### src/rtl/mem_access_unit_if.sv
// Pipeline-side request/response handshake and data-memory bus of the MEM-stage unit.
interface mem_access_unit_if #(
   parameter int unsigned WORD_W   = 32,
   parameter int unsigned ADDR_W   = 32,
   parameter int unsigned MEM_OP_W = 4
);
   logic                req_valid;
   logic                req_ready;
   logic [MEM_OP_W-1:0] mem_op;
   logic [ADDR_W-1:0]   addr;
   logic [WORD_W-1:0]   wdata;
   logic                rsp_valid;
   logic [WORD_W-1:0]   rsp_rdata;
   logic                rsp_misalign;
   logic                stall;
   logic                dmem_req;
   logic                dmem_we;
   logic [ADDR_W-1:0]   dmem_addr;
   logic [3:0]          dmem_be;
   logic [WORD_W-1:0]   dmem_wdata;
   logic                dmem_ack;
   logic [WORD_W-1:0]   dmem_rdata;

   // View of the memory access unit itself.
   modport slave (
      input  req_valid, mem_op, addr, wdata, dmem_ack, dmem_rdata,
      output req_ready, rsp_valid, rsp_rdata, rsp_misalign, stall,
             dmem_req, dmem_we, dmem_addr, dmem_be, dmem_wdata
   );

   // View of the surrounding pipeline and data memory.
   modport master (
      output req_valid, mem_op, addr, wdata, dmem_ack, dmem_rdata,
      input  req_ready, rsp_valid, rsp_rdata, rsp_misalign, stall,
             dmem_req, dmem_we, dmem_addr, dmem_be, dmem_wdata
   );
endinterface

### src/rtl/mem_access_unit.sv
// MEM-stage executor: turns load/store codes into word-aligned byte-enabled
// memory requests, extends load data and returns one response per operation.
module mem_access_unit #(
   parameter int unsigned WORD_W   = 32,
   parameter int unsigned ADDR_W   = 32,
   parameter int unsigned MEM_OP_W = 4
) (
   input logic              clk,
   input logic              rst_n,
   mem_access_unit_if.slave bus
);
   // Memory operation encoding shared with the decode stage.
   localparam logic [MEM_OP_W-1:0] MEM_OP_NOP      = MEM_OP_W'(0);
   localparam logic [MEM_OP_W-1:0] MEM_OP_RD_BYTE  = MEM_OP_W'(1);
   localparam logic [MEM_OP_W-1:0] MEM_OP_RD_UBYTE = MEM_OP_W'(2);
   localparam logic [MEM_OP_W-1:0] MEM_OP_RD_HALF  = MEM_OP_W'(3);
   localparam logic [MEM_OP_W-1:0] MEM_OP_RD_UHALF = MEM_OP_W'(4);
   localparam logic [MEM_OP_W-1:0] MEM_OP_RD_WORD  = MEM_OP_W'(5);
   localparam logic [MEM_OP_W-1:0] MEM_OP_WR_BYTE  = MEM_OP_W'(6);
   localparam logic [MEM_OP_W-1:0] MEM_OP_WR_HALF  = MEM_OP_W'(7);
   localparam logic [MEM_OP_W-1:0] MEM_OP_WR_WORD  = MEM_OP_W'(8);

   typedef enum logic [1:0] {StIdle, StBusy, StResp} state_e;
   typedef enum logic [1:0] {SzByte, SzHalf, SzWord} size_e;

   state_e              state_q, state_d;
   logic [MEM_OP_W-1:0] op_q, op_d;
   logic [1:0]          lane_q, lane_d;
   logic                dmem_req_q, dmem_req_d;
   logic                dmem_we_q, dmem_we_d;
   logic [ADDR_W-1:0]   dmem_addr_q, dmem_addr_d;
   logic [3:0]          dmem_be_q, dmem_be_d;
   logic [WORD_W-1:0]   dmem_wdata_q, dmem_wdata_d;
   logic                rsp_valid_q, rsp_valid_d;
   logic [WORD_W-1:0]   rsp_rdata_q, rsp_rdata_d;
   logic                rsp_misalign_q, rsp_misalign_d;

   logic                op_known, op_write, misalign;
   size_e               op_size;
   logic [3:0]          req_be;
   logic [WORD_W-1:0]   req_wdata;
   logic [7:0]          ld_byte;
   logic [15:0]         ld_half;
   logic [WORD_W-1:0]   ld_data;

   // Decode the incoming operation and format the request it would issue.
   always_comb begin
      op_known = 1'b1;
      op_write = 1'b0;
      op_size  = SzWord;
      case (bus.mem_op)
         MEM_OP_RD_BYTE, MEM_OP_RD_UBYTE: op_size = SzByte;
         MEM_OP_RD_HALF, MEM_OP_RD_UHALF: op_size = SzHalf;
         MEM_OP_RD_WORD:                  op_size = SzWord;
         MEM_OP_WR_BYTE: begin op_size = SzByte; op_write = 1'b1; end
         MEM_OP_WR_HALF: begin op_size = SzHalf; op_write = 1'b1; end
         MEM_OP_WR_WORD: begin op_size = SzWord; op_write = 1'b1; end
         default:        op_known = 1'b0;  // NOP and unrecognised codes
      endcase
      case (op_size)
         SzByte: begin
            req_be    = 4'b0001 << bus.addr[1:0];
            req_wdata = {4{bus.wdata[7:0]}};
         end
         SzHalf: begin
            req_be    = bus.addr[1] ? 4'b1100 : 4'b0011;
            req_wdata = {2{bus.wdata[15:0]}};
         end
         default: begin
            req_be    = 4'b1111;
            req_wdata = bus.wdata;
         end
      endcase
      misalign = ((op_size == SzHalf) && bus.addr[0]) ||
                 ((op_size == SzWord) && (bus.addr[1:0] != 2'b00));
   end

   // Extract and extend the load lane selected by the latched address bits.
   always_comb begin
      ld_byte = bus.dmem_rdata[{lane_q, 3'b000} +: 8];
      ld_half = lane_q[1] ? bus.dmem_rdata[31:16] : bus.dmem_rdata[15:0];
      case (op_q)
         MEM_OP_RD_BYTE:  ld_data = {{24{ld_byte[7]}}, ld_byte};
         MEM_OP_RD_UBYTE: ld_data = {24'b0, ld_byte};
         MEM_OP_RD_HALF:  ld_data = {{16{ld_half[15]}}, ld_half};
         MEM_OP_RD_UHALF: ld_data = {16'b0, ld_half};
         MEM_OP_RD_WORD:  ld_data = bus.dmem_rdata;
         default:         ld_data = '0;  // stores respond with zero
      endcase
   end

   // Next-state logic; the memory request is held unchanged until ack.
   always_comb begin
      state_d        = state_q;
      op_d           = op_q;
      lane_d         = lane_q;
      dmem_req_d     = dmem_req_q;
      dmem_we_d      = dmem_we_q;
      dmem_addr_d    = dmem_addr_q;
      dmem_be_d      = dmem_be_q;
      dmem_wdata_d   = dmem_wdata_q;
      rsp_valid_d    = 1'b0;
      rsp_rdata_d    = '0;
      rsp_misalign_d = 1'b0;
      unique case (state_q)
         StIdle: begin
            if (bus.req_valid) begin
               if (!op_known || misalign) begin
                  state_d        = StResp;
                  rsp_valid_d    = 1'b1;
                  rsp_misalign_d = op_known && misalign;
               end else begin
                  state_d      = StBusy;
                  op_d         = bus.mem_op;
                  lane_d       = bus.addr[1:0];
                  dmem_req_d   = 1'b1;
                  dmem_we_d    = op_write;
                  dmem_addr_d  = {bus.addr[ADDR_W-1:2], 2'b00};
                  dmem_be_d    = req_be;
                  dmem_wdata_d = req_wdata;
               end
            end
         end
         StBusy: begin
            if (bus.dmem_ack) begin
               state_d      = StResp;
               dmem_req_d   = 1'b0;
               dmem_we_d    = 1'b0;
               dmem_addr_d  = '0;
               dmem_be_d    = '0;
               dmem_wdata_d = '0;
               rsp_valid_d  = 1'b1;
               rsp_rdata_d  = ld_data;
            end
         end
         StResp: state_d = StIdle;
         default: state_d = StIdle;
      endcase
   end

   // State and output registers; reset aborts any in-flight access.
   always_ff @(posedge clk or negedge rst_n) begin
      if (!rst_n) begin
         state_q        <= StIdle;
         op_q           <= MEM_OP_NOP;
         lane_q         <= '0;
         dmem_req_q     <= 1'b0;
         dmem_we_q      <= 1'b0;
         dmem_addr_q    <= '0;
         dmem_be_q      <= '0;
         dmem_wdata_q   <= '0;
         rsp_valid_q    <= 1'b0;
         rsp_rdata_q    <= '0;
         rsp_misalign_q <= 1'b0;
      end else begin
         state_q        <= state_d;
         op_q           <= op_d;
         lane_q         <= lane_d;
         dmem_req_q     <= dmem_req_d;
         dmem_we_q      <= dmem_we_d;
         dmem_addr_q    <= dmem_addr_d;
         dmem_be_q      <= dmem_be_d;
         dmem_wdata_q   <= dmem_wdata_d;
         rsp_valid_q    <= rsp_valid_d;
         rsp_rdata_q    <= rsp_rdata_d;
         rsp_misalign_q <= rsp_misalign_d;
      end
   end

   assign bus.req_ready    = (state_q == StIdle);
   assign bus.stall        = (state_q != StIdle);
   assign bus.dmem_req     = dmem_req_q;
   assign bus.dmem_we      = dmem_we_q;
   assign bus.dmem_addr    = dmem_addr_q;
   assign bus.dmem_be      = dmem_be_q;
   assign bus.dmem_wdata   = dmem_wdata_q;
   assign bus.rsp_valid    = rsp_valid_q;
   assign bus.rsp_rdata    = rsp_rdata_q;
   assign bus.rsp_misalign = rsp_misalign_q;
endmodule

### src/flat_wrapper.sv
// flat-port wrapper written by rule: the top's interface ports become plain ports
module mem_access_unit_flat 
#(
   parameter int unsigned WORD_W   = 32,
   parameter int unsigned ADDR_W   = 32,
   parameter int unsigned MEM_OP_W = 4
)
  (clk, rst_n, bus_req_valid, bus_mem_op, bus_addr, bus_wdata, bus_dmem_ack, bus_dmem_rdata, bus_req_ready, bus_rsp_valid, bus_rsp_rdata, bus_rsp_misalign, bus_stall, bus_dmem_req, bus_dmem_we, bus_dmem_addr, bus_dmem_be, bus_dmem_wdata);
  mem_access_unit_if #(.WORD_W(WORD_W), .ADDR_W(ADDR_W), .MEM_OP_W(MEM_OP_W)) bus_i ();
  input logic clk;
  input logic rst_n;
  input wire logic [$bits(bus_i.req_valid)-1:0] bus_req_valid;
  input wire logic [$bits(bus_i.mem_op)-1:0] bus_mem_op;
  input wire logic [$bits(bus_i.addr)-1:0] bus_addr;
  input wire logic [$bits(bus_i.wdata)-1:0] bus_wdata;
  input wire logic [$bits(bus_i.dmem_ack)-1:0] bus_dmem_ack;
  input wire logic [$bits(bus_i.dmem_rdata)-1:0] bus_dmem_rdata;
  output wire logic [$bits(bus_i.req_ready)-1:0] bus_req_ready;
  output wire logic [$bits(bus_i.rsp_valid)-1:0] bus_rsp_valid;
  output wire logic [$bits(bus_i.rsp_rdata)-1:0] bus_rsp_rdata;
  output wire logic [$bits(bus_i.rsp_misalign)-1:0] bus_rsp_misalign;
  output wire logic [$bits(bus_i.stall)-1:0] bus_stall;
  output wire logic [$bits(bus_i.dmem_req)-1:0] bus_dmem_req;
  output wire logic [$bits(bus_i.dmem_we)-1:0] bus_dmem_we;
  output wire logic [$bits(bus_i.dmem_addr)-1:0] bus_dmem_addr;
  output wire logic [$bits(bus_i.dmem_be)-1:0] bus_dmem_be;
  output wire logic [$bits(bus_i.dmem_wdata)-1:0] bus_dmem_wdata;
  assign bus_i.req_valid = bus_req_valid;
  assign bus_i.mem_op = bus_mem_op;
  assign bus_i.addr = bus_addr;
  assign bus_i.wdata = bus_wdata;
  assign bus_i.dmem_ack = bus_dmem_ack;
  assign bus_i.dmem_rdata = bus_dmem_rdata;
  assign bus_req_ready = bus_i.req_ready;
  assign bus_rsp_valid = bus_i.rsp_valid;
  assign bus_rsp_rdata = bus_i.rsp_rdata;
  assign bus_rsp_misalign = bus_i.rsp_misalign;
  assign bus_stall = bus_i.stall;
  assign bus_dmem_req = bus_i.dmem_req;
  assign bus_dmem_we = bus_i.dmem_we;
  assign bus_dmem_addr = bus_i.dmem_addr;
  assign bus_dmem_be = bus_i.dmem_be;
  assign bus_dmem_wdata = bus_i.dmem_wdata;
  mem_access_unit #(.WORD_W(WORD_W), .ADDR_W(ADDR_W), .MEM_OP_W(MEM_OP_W)) u_core (.clk(clk), .rst_n(rst_n), .bus(bus_i));
endmodule
### config.mk
export PLATFORM = ihp-sg13g2
export DESIGN_NAME = mem_access_unit_flat
export DESIGN_NICKNAME = d
export VERILOG_FILES = /design/src/rtl/mem_access_unit_if.sv /design/src/rtl/mem_access_unit.sv /design/src/flat_wrapper.sv
export SDC_FILE = /design/constraint.sdc
export NUM_CORES = 1
export LEC_CHECK = 0
export BUFFER_PORTS_ARGS = -buffer_cell sg13g2_buf_2
export CORE_MARGIN = 25
export CORE_UTILIZATION = 47
export CTS_CLUSTER_DIAMETER = 40
export DETAILED_ROUTE_END_ITERATION = 8
export PLACE_DENSITY = 0.87
export SLEW_MARGIN = 20
export SYNTH_ARGS = -nofsm -noshare
export SYNTH_HDL_FRONTEND = slang
export SYNTH_SLANG_ARGS = --single-unit
### constraint.sdc
create_clock -name clk -period 1.3 [get_ports clk]
set_clock_uncertainty 0.2 [all_clocks]
set_input_delay 0.26 -clock clk [delete_from_list [all_inputs] [get_ports clk]]
set_output_delay 0.26 -clock clk [all_outputs]
set_load 0.05 [all_outputs]
==> results.md, run 1 <==
- CP max stage cell: dfrbpq_2
- Fin crit share: 1.03
- Row cnt: 38
- Root Buffer: buf_8
- Residual DRC: 0
- Detailed Route Iter0 Violations: 505
- CP cell instances: buf_2, nor2b_2, a22oi_1, a21o_1, nor2_2, buf_8, buf_16, mux2_1
- Pwr Total: 12.6 mW
- Post-synthesis sequential area ratio: 0.532
- Detailed placement HPWL: 22.6 mm
- Total grt overflow: 0
- DRT Wirelength: 31.0 mm
- Setup violators final: 11
- Top cells by count, synth: dfrbpq_1, o21ai_1, inv_1
- Final cell count without fillers: 1,016
- Antenna-violating nets left: 0
- Failing checks: max-fanout violations, negative setup slack
- Multi-input gate area: 0.00386 sq mm
- Core ar.: 0.0210 sq mm
- CP Capture Type: flip-flop
- Total CTS buffers: 17
- Placed cell area: 0.0129 sq mm
- Largest net degree at the start of global routing: 17
- Fillers: 886
- Drt wl/cell: 30.5 um
- Syn Area/Cell: 16.9 sq um
- Critical Path RT: 1.28 ns
- Slew HR: 0.910
- Final Hold Viols: 0
- Number of placed cells counting well taps: 906
- Post-synth top area share: 0.532
- DP Worst Slack: -0.266 ns
- VDD IR-drop max: 19,700 uV
- Setup ws final: -0.0350 ns
- Setup TNS: -0.293 ns
- Clock Latency Late Sink: 0.30 ns
- Count leader, synth: dfrbpq_1
- CTS H-tree depth: 4
- DR WL Metal4: 1.44 mm
- Ports: 210
- CP peak stage delay: 0.19 ns
- Hold Crit Class: in2async
- Clock-pin slew on the worst setup and hold paths: 0.03 ns
- Area Growth Syn to Fin: 50.8%
- GPL Wtd Cong: 0.622
- Final hold slack: 0.0199 ns
- Synth warnings: 1
- Antenna violations before repair: 0
- Post-route core utilization: 0.727
- PwrDens: 823 mW/mm^2
- Cell area after synthesis: 0.0101 sq mm
- Fin. max-slew vios: 0
- FF+latch area: 0.00540 sq mm
- Critical path type: reg2reg
- Synth area leaders: dfrbpq_1, o21ai_1, mux2_1
- Synth unique cells: 34
- Synthesis-stage register bit count: 110
- Top FF cell, synth: dfrbpq_1
- RSZ-0062 raised after global routing: true
- Peak Freq: 0.749 GHz
- Share of layout cells above drive strength 1: 0.315
- Drt first pass iters: 4
- Clock Path Buffers: 2
- Crit path time final: 1.33 ns
- Number of global-route vias before repair: 5,896
- Sink Count: 110
- Die ar.: 0.0388 sq mm
- Max-fanout violation count: 1
- Crit path DAT: 1.31 ns
- Outcome: complete, but fails checks
- Nets: 1,120
- # diodes: 0
- Worst-Margin Slew: 0.225 ns
- CTS tree: done
- Effective utilization at floorplan: 0.482
- Routed via count: 6,000
- Buffers added on ports: 207
- Startpoint class of the critical path: flip-flop
- First-pass GRT wire length: 44.2 mm
- Post-Layout Inst Area: 0.0153 sq mm
- Maximum fanout along the worst path: 8
- All-Layer GR Usage: 0.102
- Die H: 197 um
- Routed Metal2 length: 16.6 mm
- Max cap viols: 0
- Tapcells: 0
- Worst path bufs/invs: 3
- Yosys top cell by area: dfrbpq_1
- Crit path max-delay family: buffers and inverters
- Metal3 routed WL: 12.9 mm
- Chip width: 197 um
- Leak: 510 nW
- Gate Count Post-Synth: 601
- Via density per instance: 5.91
-- state kept, by name (all words and copies together), names as in the netlist --
register,cells
u_core.bus.dmem_wdata,32
u_core.bus.rsp_rdata,32
u_core.bus.dmem_addr,30
u_core.bus.dmem_be,4
u_core.op_q,4
u_core.lane_q,2
u_core.state_q,2
u_core.bus.dmem_req,1
u_core.bus.dmem_we,1
u_core.bus.rsp_misalign,1
u_core.bus.rsp_valid,1
-- power by group --
part           internal, mW  switching (mW)
Clock                  1.85           0.972
Sequential             5.60           0.294
Combinational          1.50            2.37
Total                  8.94            3.64
-- cells by family (layout without fill, tap and decap cells) --
family | Yosys count | in the layout | share of synthesized area
other cells | 1 | 2 | 0.000716
flops | 110 | 110 | 0.532
mux | 24 | 24 | 0.0449
xor+xnor | 3 | 3 | 0.00430
simple gates | 162 | 162 | 0.138
compound gates | 192 | 192 | 0.190
buf+inv | 109 | 523 | 0.0904
-- area by class of cell --
cell class	count	share of cell area
flip-flops and latches	110	0.353
repair buffers	442	0.321
multi-input cells	381	0.253
clock buffers	17	0.0490
inverters	62	0.0230
tie cells	2	0.000949
clock inverters	2	0.000712
-- worst paths after layout --
kind / cells past startpoint / slack [ns] / to / startpoint
setup reg to reg: 8 / -0.03 / u_core.bus.dmem_wdata[23]$_DFFE_PN0P_ / u_core.state_q[1]$_DFFE_PN0P_
hold reg to reg: 2 / 0.09 / u_core.bus.dmem_wdata[30]$_DFFE_PN0P_ / u_core.bus.dmem_wdata[30]$_DFFE_PN0P_
hold / removal: 2 / 0.02 / u_core.bus.dmem_wdata[16]$_DFFE_PN0P_ / rst_n
max in group asynchronous: 4 / 0.42 / u_core.bus.dmem_wdata[17]$_DFFE_PN0P_ / rst_n
min in group clk: 3 / 0.02 / u_core.bus.dmem_wdata[3]$_DFFE_PN0P_ / bus_wdata[3]
setup / recovery: 8 / -0.03 / u_core.bus.dmem_wdata[23]$_DFFE_PN0P_ / u_core.state_q[1]$_DFFE_PN0P_
-- placed cells by master, fill, tap and decap left out, drive strengths merged, types with 2 or more instances in the layout --
master,synthesis,routed
buf,47,393
dlygate4sd3,0,66
nand2,46,46
nor3,19,19
nand3b,2,2
mux2,23,23
xnor2,2,2
nand2b,2,2
inv,62,64
nand3,43,43
tielo,1,2
and2,4,4
a21oi,39,39
dfrbpq,110,110
nor2b,7,7
nor2,33,33
o21ai,104,104
and4,2,2
a221oi,16,16
a21o,20,20
a22oi,13,13
or2,2,2
-- metal layers --
layer / track usage / vias up / share of wire
Metal1: - / 2986 / -
Metal2: 0.265 / 2811 / 0.54
Metal3: 0.151 / 201 / 0.42
Metal4: 0.00501 / 2 / 0.046
Metal5: 0 / - / 0.00019
-- what timing repair did --
| item | 4_1_cts | 5_1_grt |
|---|---|---|
| pin swaps | 4 | 23 |
| hold buffers | 66 | 0 |
| hold endpoints to repair | 66 | 0 |
| setup endpoints to repair | 61 | 96 |
| setup buffers | 2 | 23 |
| resized for setup | 17 | 46 |
Power figures use the tool's default switching activity.
==> run 2, diff against run 1 <==
--- a/config.mk
+++ b/config.mk
@@ -11,6 +11,7 @@
 export CTS_CLUSTER_DIAMETER = 40
 export DETAILED_ROUTE_END_ITERATION = 8
 export PLACE_DENSITY = 0.87
+export RECOVER_POWER = 25
 export SLEW_MARGIN = 20
 export SYNTH_ARGS = -nofsm -noshare
 export SYNTH_HDL_FRONTEND = slang
==> results.md, run 2 (synthesis gave the netlist of run 1 again) <==
- Fin crit share: 1.03 (about the same)
- Total grt overflow: 0 (unchanged)
- Final Hold Viols: 0 (unchanged)
- Ports: 210 (unchanged)
- Slew HR: 0.910 (about the same)
- Clock Path Buffers: 2 (unchanged)
- Sink Count: 110 (unchanged)
- Switching power: 3.63 mW (-0.25%)
- Maximum fanout along the worst path: 8 (unchanged)
- Startpoint class of the critical path: flip-flop
- Worst-Margin Slew: 0.226 ns (+0.0000594 ns)
- Crit path time final: 1.34 ns (+0.00113 ns)
- Setup violators final: 13 (+2)
- DP Worst Slack: -0.266 ns (unchanged)
- Logic pwr share: 0.307 (about the same)
- Via density per instance: 5.92 (+0.17%)
- Commonest non-fill, non-tap cell in the layout: buf_2
- Metal3 routed WL: 12.9 mm (-0.28%)
- Drt wl/cell: 30.5 um (about the same)
- # diodes: 0 (unchanged)
- Setup ws final: -0.0361 ns (-0.00113 ns)
- Leak: 511 nW (+0.12%)
- Antenna violations before repair: 0 (unchanged)
- PwrDens: 825 mW/mm^2 (+0.24%)
- Pwr Total: 12.6 mW (-0.15%)
- Fillers: 893 (+0.79%)
- Chip width: 197 um (unchanged)
- Number of global-route vias before repair: 5,896 (unchanged)
- Core ar.: 0.0210 sq mm (unchanged)
- All-Layer GR Usage: 0.102 (unchanged)
- Net Sw Frac: 0.289 (-0.000294)
- Die ar.: 0.0388 sq mm (unchanged)
- CP max stage cell: dfrbpq_2
- Max-fanout violation count: 1 (unchanged)
- Hold Crit Class: in2reg
- CP cell instances: buf_2, nor2b_2, a22oi_1, a21o_1, nor2_2, buf_8, buf_16, mux2_1
- Tapcells: 0 (unchanged)
- Antenna-violating nets left: 0 (unchanged)
- Nets: 1,120 (unchanged)
- Multi-input gate area: 0.00386 sq mm (unchanged)
- Residual DRC: 0 (unchanged)
- Crit path DAT: 1.31 ns (about the same)
- Routed Metal2 length: 16.4 mm (-1.0%)
- Total CTS buffers: 17 (unchanged)
- Critical Path RT: 1.28 ns (about the same)
- Peak Freq: 0.748 GHz (about the same)
- RSZ-0062 raised after global routing: true
- Clock Latency Late Sink: 0.30 ns (about the same)
- Buffers added on ports: 207 (unchanged)
- Clock Power Share: 0.224 (about the same)
- CTS H-tree depth: 4 (unchanged)
- Max cap viols: 0 (unchanged)
- Routed via count: 6,010 (+0.17%)
- Clock-pin slew on the worst setup and hold paths: 0.03 ns (about the same)
- Internal power: 8.93 mW (-0.11%)
- VDD IR-drop max: 19,700 uV (about the same)
- DRT Wirelength: 31.0 mm (about the same)
- CP Capture Type: flip-flop
- Fin. max-slew vios: 0 (unchanged)
- Critical path type: reg2reg
- Largest net degree at the start of global routing: 17 (unchanged)
- Sequential group share of total power: 0.469 (about the same)
- Row cnt: 38 (unchanged)
- First-pass GRT wire length: 44.2 mm (unchanged)
- Area Growth Syn to Fin: 50.2%
- DR WL Metal4: 1.59 mm (+10%)
- CTS tree: done
- Failing checks: max-fanout violations, negative setup slack
- Detailed placement HPWL: 22.6 mm (unchanged)
- Die H: 197 um (unchanged)
- GPL Wtd Cong: 0.622 (unchanged)
- FF+latch area: 0.00540 sq mm (unchanged)
- CP peak stage delay: 0.19 ns (about the same)
- Most frequent cells in the layout: buf_2, buf_1, dfrbpq_1
- Detailed Route Iter0 Violations: 458 (-9.3%)
- Outcome: complete, but fails checks
- Share of layout cells above drive strength 1: 0.306 (-0.00886)
- Root Buffer: buf_8
- Effective utilization at floorplan: 0.482 (unchanged)
- Drt first pass iters: 4 (unchanged)
## run 2: cell count changes in the layout (fill, tap and decap cells not counted)
cell,change
buf_2,-6
buf_1,+9
buf_8,-3
## run 2: per-stage QoR
stage	TNS, ns	cells	cell area, sq um	hold slack (ns)	utilization
2_1_floorplan	-5.15	602	10100	0.119	-
3_3_place_gp	-12.89	904	12800	0.0808	0.611
3_5_place_dp	-17.90	906	12900	0.0834	0.612
4_1_cts	-0.181	993	14800	0.00546	0.704
5_1_grt	-3.29	1016	15200	0.0102	0.724
6_report	-0.306	1016	15200	0.0201	0.724
## run 2: power by group through the flow
stage / registers, mW / logic (mW) / clock network (mW)
finish: 5.89 / 3.85 / 2.82
CTS: 5.88 / 3.61 / 2.84
floorplan: 6.89 / 1.21 / 0
detailed placement: 5.91 / 3.41 / 0
global route: 5.94 / 4.09 / 2.96
global placement: 5.90 / 3.34 / 0
## run 2: cell type report
cell class / instances / share of cell area
clock buffer: 17 / 0.0492
multi-input combinational: 381 / 0.254
timing repair buffer: 442 / 0.318
sequential: 110 / 0.354
inverter: 62 / 0.0231
tie: 2 / 0.000953
clock inverter: 2 / 0.000715
## run 2: timing repair
action | in CTS | in global routing
setup buffers | 2 | 23
endpoints found under the setup margin | 61 | 96
gates resized for setup | 17 | 46
hold endpoints to repair | 66 | 0
pin swaps | 4 | 23
hold buffers | 66 | 0
## run 2: final timing paths
check,from,end,slack (ns),cells after the start
worst max-delay path,u_core.state_q[1]$_DFFE_PN0P_,u_core.bus.dmem_wdata[23]$_DFFE_PN0P_,-0.04,8
worst max register to register,u_core.state_q[1]$_DFFE_PN0P_,u_core.bus.dmem_wdata[23]$_DFFE_PN0P_,-0.04,8
worst min-delay path,bus_wdata[3],u_core.bus.dmem_wdata[3]$_DFFE_PN0P_,0.02,3
min in group asynchronous,rst_n,u_core.bus.dmem_wdata[16]$_DFFE_PN0P_,0.14,2
worst min register to register,u_core.bus.dmem_wdata[30]$_DFFE_PN0P_,u_core.bus.dmem_wdata[30]$_DFFE_PN0P_,0.09,2
max in group asynchronous,rst_n,u_core.bus.rsp_rdata[30]$_DFF_PN0_,0.22,4
## run 2: critical path, delay by kind of cell (launching register included)
family	cells	cell delay [ns]
AND/OR/NAND/NOR	2	0.18
multiplexers	1	0.15
buffers and inverters	3	0.26
AO/OA/AOI/OAI	2	0.25
flip-flops	1	0.19
## run 2: layer usage
layer	global-route usage	share of wire	vias up
Metal5	0	0.0015	-
Metal2	0.265	0.53	2800
Metal3	0.151	0.42	221
Metal1	-	-	2987
Metal4	0.00501	0.051	2
==> run 3, diff against run 2 <==
--- a/config.mk
+++ b/config.mk
@@ -7,11 +7,11 @@
 export LEC_CHECK = 0
 export BUFFER_PORTS_ARGS = -buffer_cell sg13g2_buf_2
 export CORE_MARGIN = 25
-export CORE_UTILIZATION = 47
+export CORE_UTILIZATION = 44
 export CTS_CLUSTER_DIAMETER = 40
 export DETAILED_ROUTE_END_ITERATION = 8
-export PLACE_DENSITY = 0.87
-export RECOVER_POWER = 25
+export PLACE_DENSITY = 0.82
+export RECOVER_POWER = 50
 export SLEW_MARGIN = 20
 export SYNTH_ARGS = -nofsm -noshare
 export SYNTH_HDL_FRONTEND = slang
==> results.md, run 3 (synthesis gave the netlist of run 1 again) <==
- Post-Layout Inst Area: 0.0150 sq mm (-1.4%)
- Via density per instance: 5.88 (-0.63%)
- First-pass GRT wire length: 44.2 mm (about the same)
- Share of layout cells above drive strength 1: 0.299 (-0.00710)
- CP max stage cell: dfrbpq_2
- Peak Freq: 0.755 GHz (+0.84%)
- Ports: 210 (unchanged)
- All-Layer GR Usage: 0.0962 (-0.00581)
- FF+latch area: 0.00540 sq mm (unchanged)
- Core ar.: 0.0223 sq mm (+6.0%)
- Setup TNS: -0.0798 ns (+0.226 ns)
- Number of global-route vias before repair: 5,934 (+0.64%)
- Fillers: 1,045 (+17%)
- Placed cell area: 0.0129 sq mm (+0.47%)
- Failing checks: max-fanout violations, negative setup slack
- Routed via count: 5,878 (-2.2%)
- Commonest non-fill, non-tap cell in the layout: buf_2
- Fin. max-slew vios: 0 (unchanged)
- Startpoint class of the critical path: flip-flop
- Worst-Margin Slew: 0.249 ns (+0.0238 ns)
- GPL Wtd Cong: 0.604 (-3.0%)
- Antenna violations before repair: 0 (unchanged)
- Root Buffer: buf_8
- Buffers added on ports: 207 (unchanged)
- Die ar.: 0.0407 sq mm (+5.1%)
- Clock Latency Late Sink: 0.30 ns (about the same)
- PwrDens: 827 mW/mm^2 (+0.29%)
- Slew HR: 0.901 (-0.00948)
- CP peak stage delay: 0.19 ns (about the same)
- Effective utilization at floorplan: 0.455 (-0.0273)
- Drt wl/cell: 30.2 um (-0.94%)
- Worst R2R Path Depth: 8 (unchanged)
- Largest net degree at the start of global routing: 17 (unchanged)
- Antenna-violating nets left: 0 (unchanged)
- Die H: 202 um (+2.5%)
- Drt first pass iters: 4 (unchanged)
- Maximum fanout along the worst path: 8 (unchanged)
- Chip width: 202 um (+2.5%)
- DRT Wirelength: 30.2 mm (-2.5%)
- Post-route core utilization: 0.674 (-0.0508)
- Max cap viols: 0 (unchanged)
- Clock-pin slew on the worst setup and hold paths: 0.03 ns (about the same)
- Fin crit share: 1.02 (-0.00859)
- Total grt overflow: 0 (unchanged)
- CP cell instances: nor2_2, buf_8, and2_1, a21o_1, buf_4, buf_4, o21ai_1, o21ai_1
- Row cnt: 39 (+2.6%)
- Setup ws final: -0.0250 ns (+0.0112 ns)
- # diodes: 0 (unchanged)
- Crit path DAT: 1.29 ns (-0.02 ns)
- CTS tree: done
- Max-fanout violation count: 1 (unchanged)
- Total CTS buffers: 17 (unchanged)
- Hold Path Stages: 3 (unchanged)
- VDD IR-drop max: 12,500 uV (-37%)
- Leak: 592 nW (+16%)
- Hold Crit Class: in2reg
- Detailed Route Iter0 Violations: 369 (-19%)
- Detailed placement HPWL: 22.3 mm (-1.6%)
- CP Capture Type: flip-flop
- Tapcells: 0 (unchanged)
- Final Hold Viols: 0 (unchanged)
- Setup violators final: 7 (-6)
- Critical Path RT: 1.27 ns (about the same)
- Outcome: complete, but fails checks
- Most frequent cells in the layout: buf_2, dfrbpq_1, o21ai_1, buf_1, dlygate4sd3_1
- Critical path type: reg2reg
- RSZ-0062 raised after global routing: true
- Residual DRC: 0 (unchanged)
- Sink Count: 110 (unchanged)
- Multi-input gate area: 0.00386 sq mm (-0.19%)
- Crit path time final: 1.32 ns (-0.0112 ns)
- Nets: 1,104 (-1.4%)
- CTS H-tree depth: 4 (unchanged)
- Area Growth Syn to Fin: 48.1%
- Clock Path Buffers: 2 (unchanged)
==> run 3: cell types whose count changed in the layout (fill, tap and decap cells not counted), sizes merged <==
| cell | before | now |
|---|---|---|
| buf | 393 | 378 |
| dlygate4sd3 | 66 | 65 |
==> run 3: worst paths after layout <==
check                                                 startpoint                               endpoint  slack, ns
min in group asynchronous                                  rst_n     u_core.bus.rsp_rdata[27]$_DFF_PN0_       0.21
max                                u_core.state_q[1]$_DFFE_PN0P_   u_core.bus.dmem_wdata[9]$_DFFE_PN0P_      -0.02
max in group asynchronous                                  rst_n  u_core.bus.dmem_wdata[27]$_DFFE_PN0P_       0.13
min                                                bus_wdata[11]  u_core.bus.dmem_wdata[11]$_DFFE_PN0P_       0.01
min reg2reg                u_core.bus.dmem_wdata[25]$_DFFE_PN0P_  u_core.bus.dmem_wdata[25]$_DFFE_PN0P_       0.09
max reg2reg                        u_core.state_q[1]$_DFFE_PN0P_   u_core.bus.dmem_wdata[9]$_DFFE_PN0P_      -0.02
==> run 3: final cells by class <==
cell class              instances  area share
clock inverters                 2    0.000725
repair buffers                426       0.309
tie cells                       2    0.000967
inverters                      62      0.0227
multi-input cells             381       0.257
flip-flops and latches        110       0.360
clock buffers                  17      0.0499
==> run 3: timing repair <==
item | 4_1_cts | 5_1_grt
setup endpoints to repair | 58 | 104
resized for setup | 20 | 20
setup buffers | 2 | 10
pin swaps | 1 | 13
hold endpoints to repair | 64 | 1
hold buffers | 64 | 1
==> run 3: layer usage <==
layer,part of all wire,vias to the layer above,routed length [um],global-route usage
Metal5,0.00089,-,27,0
Metal4,0.041,5,1240,0.00402
Metal3,0.43,214,12900,0.148
Metal2,0.53,2700,16000,0.243
Metal1,-,2959,-,-
==> run 3: report_power, final <==
group | switching [mW] | internal (mW) | total (mW)
clock | 0.951 | 1.85 | 2.80
sequential | 0.302 | 5.60 | 5.90
combinational | 2.30 | 1.41 | 3.72
total | 3.56 | 8.86 | 12.4
==> run 3: worst max-delay path: cells and delay by family (launching register included) <==
kind / cells / cell delay (ns)
flip-flops: 1 / 0.19
AND/OR/NAND/NOR: 2 / 0.17
AO/OA/AOI/OAI: 3 / 0.25
buffers and inverters: 3 / 0.38
==> run 3: through the flow <==
stage | power, mW | hold slack (ns) | worst slack (ns) | std cells
after floorplan | 8.10 | 0.119 | -0.172 | 602
after global placement | 9.26 | 0.0818 | -0.230 | 903
after detailed placement | 9.33 | 0.0838 | -0.267 | 904
after CTS | 12.3 | 0.00112 | -0.0255 | 989
after global routing | 12.9 | 0.00596 | -0.118 | 1000
final | 12.4 | 0.0147 | -0.0250 | 1000
